===== src/rtl/fibo_stream.sv =====
// Fibonacci-style term generator with a valid/ready output stream, runtime seed load and overflow flag.
// Define FIBO_STREAM_SATURATE_EN to stop at the first carried sum (DONE state, out_last) instead of wrapping.
module fibo_stream #(
  parameter int unsigned    W     = 8,
  parameter int unsigned    IW    = 16,
  parameter logic [W-1:0]   SEED0 = '0,
  parameter logic [W-1:0]   SEED1 = {{(W-1){1'b0}}, 1'b1}
) (
  input  logic          clk,
  input  logic          rst,
  input  logic          hold,
  input  logic          load,
  input  logic [W-1:0]  load_a,
  input  logic [W-1:0]  load_b,
  input  logic          out_ready,
  output logic          out_valid,
  output logic [W-1:0]  out_data,
  output logic [IW-1:0] out_idx,
  output logic          out_last,
  output logic          ovf
);

`ifdef FIBO_STREAM_SATURATE_EN
  typedef enum logic [1:0] {PRIME = 2'd0, RUN = 2'd1, DONE = 2'd2} state_t;
`else
  typedef enum logic [1:0] {PRIME = 2'd0, RUN = 2'd1} state_t;
`endif

  state_t        state_q, state_d;
  logic [W-1:0]  a_q, a_d;
  logic [W-1:0]  b_q, b_d;
  logic [IW-1:0] idx_q, idx_d;
  logic          ovf_q, ovf_d;
  logic [W:0]    sum;
  logic          accept;

  assign sum       = {1'b0, a_q} + {1'b0, b_q};
  assign out_valid = (state_q != PRIME) && !hold;
  assign accept    = out_valid && out_ready;
  assign out_data  = a_q;
  assign out_idx   = idx_q;
  assign ovf       = ovf_q;

`ifdef FIBO_STREAM_SATURATE_EN
  assign out_last = (state_q == DONE);
`else
  assign out_last = 1'b0;
`endif

  always_comb begin
    state_d = state_q;
    a_d     = a_q;
    b_d     = b_q;
    idx_d   = idx_q;
    ovf_d   = ovf_q;
    if (load) begin
      // Load overrides everything, including a beat accepted in this cycle.
      a_d     = load_a;
      b_d     = load_b;
      idx_d   = '0;
      ovf_d   = 1'b0;
      state_d = PRIME;
    end else begin
      case (state_q)
        PRIME: state_d = RUN;
        RUN: begin
          if (accept) begin
            a_d   = b_q;
            idx_d = idx_q + IW'(1);
`ifdef FIBO_STREAM_SATURATE_EN
            if (sum[W]) begin
              // b is kept so the final term stays frozen in a.
              ovf_d   = 1'b1;
              state_d = DONE;
            end else begin
              b_d = sum[W-1:0];
            end
`else
            b_d   = sum[W-1:0];
            ovf_d = ovf_q | sum[W];
`endif
          end
        end
        default: state_d = state_q;
      endcase
    end
  end

  always_ff @(posedge clk or posedge rst) begin
    if (rst) begin
      state_q <= PRIME;
      a_q     <= SEED0;
      b_q     <= SEED1;
      idx_q   <= '0;
      ovf_q   <= 1'b0;
    end else begin
      state_q <= state_d;
      a_q     <= a_d;
      b_q     <= b_d;
      idx_q   <= idx_d;
      ovf_q   <= ovf_d;
    end
  end

endmodule


===== config.mk =====
export PLATFORM = asap7
export DESIGN_NAME = fibo_stream
export DESIGN_NICKNAME = d
export VERILOG_FILES = /design/src/rtl/fibo_stream.sv
export SDC_FILE = /design/constraint.sdc
export NUM_CORES = 1
export LEC_CHECK = 0
export BUFFER_PORTS_ARGS = -buffer_cell BUFx2_ASAP7_75t_R
export CORE_MARGIN = 1
export CORE_UTILIZATION = 50
export CORNER = BC
export CTS_BUF_LIST = BUFx4_ASAP7_75t_R BUFx8_ASAP7_75t_R
export DETAILED_ROUTE_END_ITERATION = 10
export GPL_TIMING_DRIVEN = 0
export PLACE_DENSITY = 0.77
export SYNTH_ARGS = -nofsm -noshare
export SYNTH_HDL_FRONTEND = slang
export SYNTH_SLANG_ARGS = --single-unit
export TNS_END_PERCENT = 50

===== constraint.sdc =====
# times in ps, capacitances in fF
create_clock -name clk -period 188 [get_ports clk]
set_input_delay 18.8 -clock clk [delete_from_list [all_inputs] [get_ports clk]]
set_output_delay 18.8 -clock clk [all_outputs]
set_load 2 [all_outputs]

==> results.toml, run 1 <==
[status]
status = "complete, but fails checks"
failed_checks = "negative setup slack"

[synth]
synthCells = 227
synth-seq-cells = 34
synth_top_area_cell = "DFFASRHQNx1"
yosysSeqAreaShare_pct = 41.46
synth_top_area_share_pct = 41.46
avgSynthCellArea_um2 = 0.1369
synth.top_cells.by_area = "DFFASRHQNx1 41%, XNOR2x2 5.2%, AO21x1 4.8%"
syn_area_um2 = 31.09
yosys.cell_types.count = 30
yosysWarningCount = 1

[floorplanning]
chipHeight_um = 9.884
io_pins = 48
die-area_um2 = 97.69
core.rowCount = 28
die_x_um = 9.884
start_util_pct = 52.51
core_area_um2 = 59.19

[timing]
tightestPinTransition_ps = 217.0
whs_ps = 0.9932
slew_viol_final = 0
relSlewSlack_pct = 32.18
setup_viol = 9
fmax_mhz = 4834
hold_viol_final = 0
rsz0062_at_grt = "yes"
worst_slack_ps = -18.86
finClkSkew_ps = 2.646
post-route-period-util_pct = 110.0
period_minus_slack_ps = 206.9

[finish]
fillers = 325
drive_gt1_share_pct = 47.59
nNetsFinal = 374
num_antenna_cells = 0
multi_input_area_um2 = 15.70
fin_cells = 409
regArea_um2 = 12.89
final_common_cell = "BUFx2"
final_util_pct = 70.17
final_cell_mix = "74 x BUFx2, 34 x DFFASRHQNx1, 34 x TIEHIx1"
area_growth_pct = 33.63

[worst_hold_path]
worstHoldPathType = "in2reg"

[clock_tree]
htreeDepth = 2
tritoncts_num_sinks = 34
clk_pin_slew_ps = 17
cts_root_buf = "BUFx4"
clk_latency_ps = 42
cts_buffer_depth = 2
cts_tree = "done"
cts_made_buffers = 5

[job]
cap_violations = 0

[route]
route.detailed.drc = 0
drt_pass1_iterations = 5
vias = 2546
drtAntennaViolNets = 0
dr.first_iter.drc_count = 71
wl_um = 675
wire_per_inst_um = 1.650
via_per_inst = 6.225

[pwr]
p_leak_uw = 0.02321
total_power_uw = 626.0
vdd_drop_max_uv = 3824
p_per_area_mw_per_mm2 = 15070

[place]
preCtsSetupSlack_ps = -18.22
place_hpwl_um = 450.5
io_buffers = 45
finalWeightedCongestion = 0.5517
dpl.cell_count = 361

[global_route]
grtUsageTotal_pct = 8.452
grt_max_degree = 35
first_global_vias = 2374
grt_pass1_wl_um = 1054
grt_overflow = 0

[worst_setup_path]
crit_fanout = 3
cpMostUsedCell = "MAJx2"
cpPeakStageDelay_ps = 51
crit_family = "adder cells"
cp.arrival_ps = 235
crit_chain = "NOR2x1, FAx1, MAJx2, MAJx2, OA21x2, OR4x1, AOI21x1"
startpoint_type = "flop"
cp-end-kind = "flop"
required_ps = 216
path_class = "reg2reg"
crit_buf_inv = 0
cp_slowest_cell = "DFFASRHQNx1"
layout make-up:
class | count | area share (%)
tie | 35 | 3.686
clock buffer | 6 | 1.650
clock inverter | 2 | 0.3510
sequential | 34 | 31.03
timing repair buffer | 85 | 15.58
tap | 56 | 3.931
multi-input combinational | 145 | 37.80
inverter | 34 | 3.721
buffer | 12 | 2.246
cell families (layout without fill, tap and decap cells):
family	count (synthesis)	count (layout)	synth area share (%)
simple gates	74	74	21.62
buf+inv	46	139	7.880
other cells	2	35	0.2814
fa+ha+maj	7	7	3.189
compound gates	48	48	17.17
xor+xnor	16	16	8.396
flops	34	34	41.46
power by group:
group | switching (uW) | total (uW) | leakage (uW) | internal (uW)
Sequential | 18.2 | 221 | 0.00369 | 203
Clock | 100 | 193 | 0.000631 | 92.5
Combinational | 97.2 | 212 | 0.0189 | 115
Total | 216 | 626 | 0.0232 | 410
what timing repair did:
item	CTS	global route
hold buffers	20	1
setup buffers	12	7
pin swaps	4	8
setup endpoints to repair	11	12
endpoints found under the hold margin	13	1
resized for setup	0	4
state kept, by name, summed over array words and instances (netlist names):
register,flops
b_q,8
out_data,8
out_idx,16
ovf,1
state_q,1
worst register-to-register path, stage delays in order (launching register included):
cell and delay (ps):
DFFASRHQNx1 51, NOR2x1 16, FAx1 21, MAJx2 26
MAJx2 21, OA21x2 20, OR4x1 29, AOI21x1 9
synth_stat cells (all sizes together):
master,n
OA21,5
AO31,2
AO32,1
OR3,14
DFFASRHQN,34
FA,1
OA222,1
OR5,2
OA211,12
NAND2,14
INV,34
AO21,17
TIELO,1
AO22,1
BUF,12
AOI21,1
OR4,8
AND2,11
AND3,16
NAND3,1
NOR2,1
TIEHI,1
OR2,7
XOR2,3
OAI21,8
XNOR2,13
MAJ,6
through the flow:
stage                     setup TNS [ps]  instance area (um^2)
after floorplan                   -26.99                 32.54
after global placement            -85.24                 37.46
after detailed placement          -90.70                 37.46
after CTS                         -63.17                 40.79
after global routing              -98.53                 41.54
final                             -75.99                 41.54
worst paths after layout:
path                       cells past startpoint                       to  slack [ps]                from
max reg2reg                                    7          ovf$_DFFE_PP0P_         -19  b_q[0]$_DFFE_PP1P_
max                                            7          ovf$_DFFE_PP0P_         -19  b_q[0]$_DFFE_PP1P_
min in group asynchronous                      2  out_idx[11]$_DFFE_PP0P_          31                 rst
max in group asynchronous                      2       b_q[0]$_DFFE_PP1P_          84                 rst
min                                            3  out_data[3]$_DFFE_PP0P_           1           load_a[3]
min reg2reg                                    2          ovf$_DFFE_PP0P_          52     ovf$_DFFE_PP0P_
metal layers:
layer  wire length, um  GRT usage [%]  up-vias
M1                   -              -      966
M2                 246          18.58     1379
M3                 333          16.99      167
M4                  67          2.356       34
M5                  28          3.316        0
M6                   0              0        0
M7                   0              0        -
(Power assumes the default switching activity.)
==> inputs of run 2 (changes only) <==
Settings changed: SETUP_SLACK_MARGIN set to 15.0.
==> run 2 against run 1 <==
Compared with the run above: the run still ends with negative setup slack unresolved; setup slack better by 4.6 ps; register-to-register slack better by 5 ps; non-clock buffer count grew 6; combinational power grew 2%; count of clock-buffer cells in the layout did not move; critical path depth stayed put; global-route usage grew 0.12 points; worst hold slack got worse by 0.43 ps; die area did not move.
==> results.toml, run 2 (same netlist as run 1, synthesis figures left out) <==
[status]
status = "complete, but fails checks"
failed_checks = "negative setup slack"

[clock_tree]
cts_tree = "done"
cts_made_buffers = 5
clk_pin_slew_ps = 17
cts_root_buf = "BUFx4"
clk_latency_ps = 42
cts_buffer_depth = 2
tritoncts_num_sinks = 34
htreeDepth = 2

[pwr]
p_int_uw = 414.0
power_frac_comb_pct = 34.5
switching_power_uw = 216.0
power_frac_seq_pct = 35.0
p_per_area_mw_per_mm2 = 14980
p_sw_share_pct = 34.28
vdd_drop_max_uv = 3937
p_leak_uw = 0.02383
p_clk_share_pct = 30.5

[worst_setup_path]
cp.arrival_ps = 230
crit_fanout = 3
required_ps = 216
startpoint_type = "flop"
path_class = "reg2reg"
cp-end-kind = "flop"

[finish]
largest_reg_flops = 16
num_antenna_cells = 0
final_cell_mix = "73 x BUFx2, 34 x DFFASRHQNx1, 34 x TIEHIx1"
final_common_cell = "BUFx2"
drive_gt1_share_pct = 48.19
area_growth_pct = 35.32
fin_area_um2 = 42.06
nNetsFinal = 380

[timing]
hold_viol_final = 0
finClkSkew_ps = 2.567
slew_viol_final = 0
relSlewSlack_pct = 30.95
rsz0062_at_grt = "yes"
tightestPinTransition_ps = 221.0
post-route-period-util_pct = 107.6
worst_slack_ps = -14.27
setup_viol = 6
whs_ps = 0.5600
period_minus_slack_ps = 202.3
fmax_mhz = 4944
tns_ps = -43.29

[global_route]
grt_pass1_wl_um = 1073
grtUsageTotal_pct = 8.575
first_global_vias = 2378
grt_max_degree = 35
grt_overflow = 0

[floorplanning]
io_pins = 48
core.rowCount = 28
core_area_um2 = 59.19
die_x_um = 9.884
die-area_um2 = 97.69
start_util_pct = 52.51
chipHeight_um = 9.884

[worst_hold_path]
worstHoldPathType = "in2reg"

[place]
place_hpwl_um = 448
placed_area_um2 = 37.46
finalWeightedCongestion = 0.5589
preCtsSetupSlack_ps = -18.69
io_buffers = 45

[route]
wl_um = 668
drt_pass1_iterations = 4
via_per_inst = 6.092
wl_m3_um = 340
m4_length_um = 61
drtAntennaViolNets = 0
route.detailed.drc = 0
dr.first_iter.drc_count = 36
vias = 2528
wl_m2_um = 240
wire_per_inst_um = 1.610

[job]
cap_violations = 0
==> run 2: cell types whose count changed in the layout (fill, tap and decap cells not counted) <==
| cell | before | now |
|---|---|---|
| BUFx3 | 23 | 30 |
| BUFx2 | 74 | 73 |
| OR3x1 | 12 | 13 |
| OR3x2 | 2 | 1 |
==> run 2: through the flow <==
stage	power [uW]	instances	utilization, %
2_1_floorplan	386.3	260	-
3_3_place_gp	417.8	361	63.28
3_5_place_dp	419.2	361	63.28
4_1_cts	629.4	412	70.62
5_1_grt	647.2	415	71.06
6_report	630.0	415	71.06
==> run 2: cell type report <==
type | count | area [um^2]
multi-input cells | 145 | 15.69
flip-flops and latches | 34 | 12.89
clock inverters | 2 | 0.1458
repair buffers | 91 | 6.998
tie cells | 35 | 1.531
fillers | 333 | 17.13
plain buffers | 12 | 0.9477
inverters | 34 | 1.545
well taps | 56 | 1.633
clock buffers | 6 | 0.6853
==> run 2: final timing paths <==
kind | startpoint | slack (ps) | end | depth (start not counted)
max reg2reg | b_q[1]$_DFFE_PP0P_ | -14 | ovf$_DFFE_PP0P_ | 7
min in group asynchronous | rst | 30 | out_idx[11]$_DFFE_PP0P_ | 2
max in group asynchronous | rst | 80 | b_q[0]$_DFFE_PP1P_ | 2
max | b_q[1]$_DFFE_PP0P_ | -14 | ovf$_DFFE_PP0P_ | 7
min reg2reg | out_idx[14]$_DFFE_PP0P_ | 51 | out_idx[14]$_DFFE_PP0P_ | 2
min | load_a[5] | 0.6 | out_data[5]$_DFFE_PP0P_ | 3
==> run 2: repair_timing <==
item | CTS | global route
setup buffers | 23 | 2
pin swaps | 17 | 13
endpoints found under the hold margin | 13 | 1
resized for setup | 3 | 1
endpoints found under the setup margin | 28 | 25
hold buffers | 20 | 1
==> run 2: power groups by stage <==
stage                     registers (uW)  logic (uW)  clock network, uW
after floorplan                      225         162                  0
after global placement               227         191                  0
after CTS                            221         215                193
after detailed placement             227         192                  0
after global routing                 222         225                200
final                                221         217                192
==> run 2: critical path: stages (launching register included) <==
cell and delay [ps]:
DFFASRHQNx1 50, INVx2 13, FAx1 20, MAJx2 25, MAJx2 21, OA21x2 20
OR4x1 29, AOI21x1 8
==> run 2: routing by layer <==
layer  vias up  GRT usage [%]  share of wire [%]
M1         979              -                  -
M2        1371          18.23                 36
M3         145          18.04                 51
M4          33          2.191                9.1
M5           0          3.187                3.7
M6           0              0                  0
M7           -              0                  0
==> inputs of run 3 (changes only) <==
Settings changed: ABC_AREA set to 0, REMOVE_ABC_BUFFERS set to 1, SETUP_SLACK_MARGIN 15.0 to 2.0.
==> run 3 against run 2 <==
Compared with the run above: the run ends with negative hold slack, negative setup slack unresolved; count of clock-buffer cells in the layout up 1; sequential cell count unchanged; first-iteration DRC count up 89%; cell area down 3.3%; cell count down 4.6%; critical endpoint unchanged.
==> results.toml, run 3 (same netlist as run 1, synthesis figures left out) <==
[clock_tree]
tritoncts_num_sinks = 34
cts_root_buf = "BUFx4"
cts_made_buffers = 5
htreeDepth = 2
clk_pin_slew_ps = 16
cts_buffer_depth = 2
cts_tree = "done"
clk_latency_ps = 41

[timing]
worst_slack_ps = -11.24
setup_viol = 12
slew_viol_final = 0
rsz0062_at_grt = "yes"
tns_ps = -76.73
post-route-period-util_pct = 106.0
period_minus_slack_ps = 199.2
fmax_mhz = 5019
tightestPinTransition_ps = 207.3
hold_viol_final = 1
relSlewSlack_pct = 35.20
finClkSkew_ps = 2.939
whs_ps = -0.03234

[worst_setup_path]
startpoint_type = "flop"
r2r_slack_ps = -11
cp-end-kind = "flop"
cp.arrival_ps = 228
crit_fanout = 3
required_ps = 216
path_class = "reg2reg"

[finish]
largest_reg_flops = 16
drive_gt1_share_pct = 45.88
fin_cells = 396
final_common_cell = "BUFx2"
final_util_pct = 68.72
nNetsFinal = 361
final_cell_mix = "60 x BUFx2, 34 x DFFASRHQNx1, 34 x TIEHIx1"
num_antenna_cells = 0
area_growth_pct = 30.86

[route]
route.detailed.drc = 0
m4_length_um = 65
drt_pass1_iterations = 3
via_per_inst = 6.260
wire_per_inst_um = 1.566
drtAntennaViolNets = 0
wl_m2_um = 211
wl_um = 620
dr.first_iter.drc_count = 68
vias = 2479
wl_m3_um = 310

[place]
io_buffers = 46
place_hpwl_um = 418.7
preCtsSetupSlack_ps = -38.96
finalWeightedCongestion = 0.5591
dpl.cell_count = 350

[pwr]
vdd_drop_max_uv = 4225
p_per_area_mw_per_mm2 = 15370
p_leak_uw = 0.02245
power_frac_comb_pct = 32.9
power_frac_seq_pct = 36.1
p_clk_share_pct = 31.0
p_sw_share_pct = 32.94
total_power_uw = 625.3
p_int_uw = 419.3
switching_power_uw = 205.9

[global_route]
grt_overflow = 0
grt_pass1_wl_um = 1000
grt_max_degree = 37
first_global_vias = 2272
grtUsageTotal_pct = 7.912

[floorplanning]
die_x_um = 9.884
core.rowCount = 28
die-area_um2 = 97.69
core_area_um2 = 59.19
start_util_pct = 52.51
io_pins = 48
chipHeight_um = 9.884

[worst_hold_path]
worstHoldPathType = "in2reg"

[status]
status = "complete, but fails checks"
failed_checks = "negative hold slack, negative setup slack"

[job]
cap_violations = 0
## run 3: power by group through the flow
stage          clock, uW  combinational [uW]  sequential, uW
2_1_floorplan          0                 146             230
6_report             194                 206             226
3_5_place_dp           0                 178             234
5_1_grt              202                 214             227
4_1_cts              194                 190             228
3_3_place_gp           0                 177             233
## run 3: layer usage
layer	global-route usage, %	part of all wire, %	vias to the layer above
M1	-	-	940
M2	16.70	34	1335
M3	16.28	50	169
M4	2.356	10	35
M5	3.230	5.2	0
M6	0	0	0
M7	0	0	-
## run 3: per-stage QoR
stage	instance area [um^2]	hold WS, ps
final	40.68	-0.03234
after global routing	40.68	0.1257
after global placement	36.58	32.63
after floorplan	31.59	12.83
after detailed placement	36.58	32.83
after CTS	39.60	0.02716
## run 3: worst max-delay path: stages, from the launching register on
cell and delay (ps):
DFFASRHQNx1 47, INVx2 14, FAx1 21, MAJx2 25, MAJx2 21, OA21x2 20
OR4x1 28, AOI21x1 8
## run 3: path summary, 6_finish.rpt
check                                           to               startpoint  cells after the start
min in group asynchronous  out_idx[10]$_DFFE_PP0P_                      rst                      2
hold / removal                  b_q[2]$_DFFE_PP0P_                load_b[2]                      3
hold reg to reg            out_idx[14]$_DFFE_PP0P_  out_idx[14]$_DFFE_PP0P_                      2
setup reg to reg                   ovf$_DFFE_PP0P_  out_data[1]$_DFFE_PP0P_                      7
setup / recovery                   ovf$_DFFE_PP0P_  out_data[1]$_DFFE_PP0P_                      7
max in group asynchronous       b_q[0]$_DFFE_PP1P_                      rst                      2
## run 3: timing repair
action / CTS / global route
gates resized for setup: 4 / 2
pin swaps: 6 / 9
hold endpoints to repair: 11 / 3
hold buffers: 11 / 3
setup buffers: 15 / 10
endpoints found under the setup margin: 11 / 21
## run 3: area by class of cell
cell class	instances	area (um^2)
flip-flops and latches	34	12.89
inverters	34	1.545
well taps	56	1.633
clock buffers	7	0.7873
repair buffers	84	6.474
tie cells	35	1.531
clock inverters	1	0.05832
multi-input cells	145	15.76
fillers	341	18.52
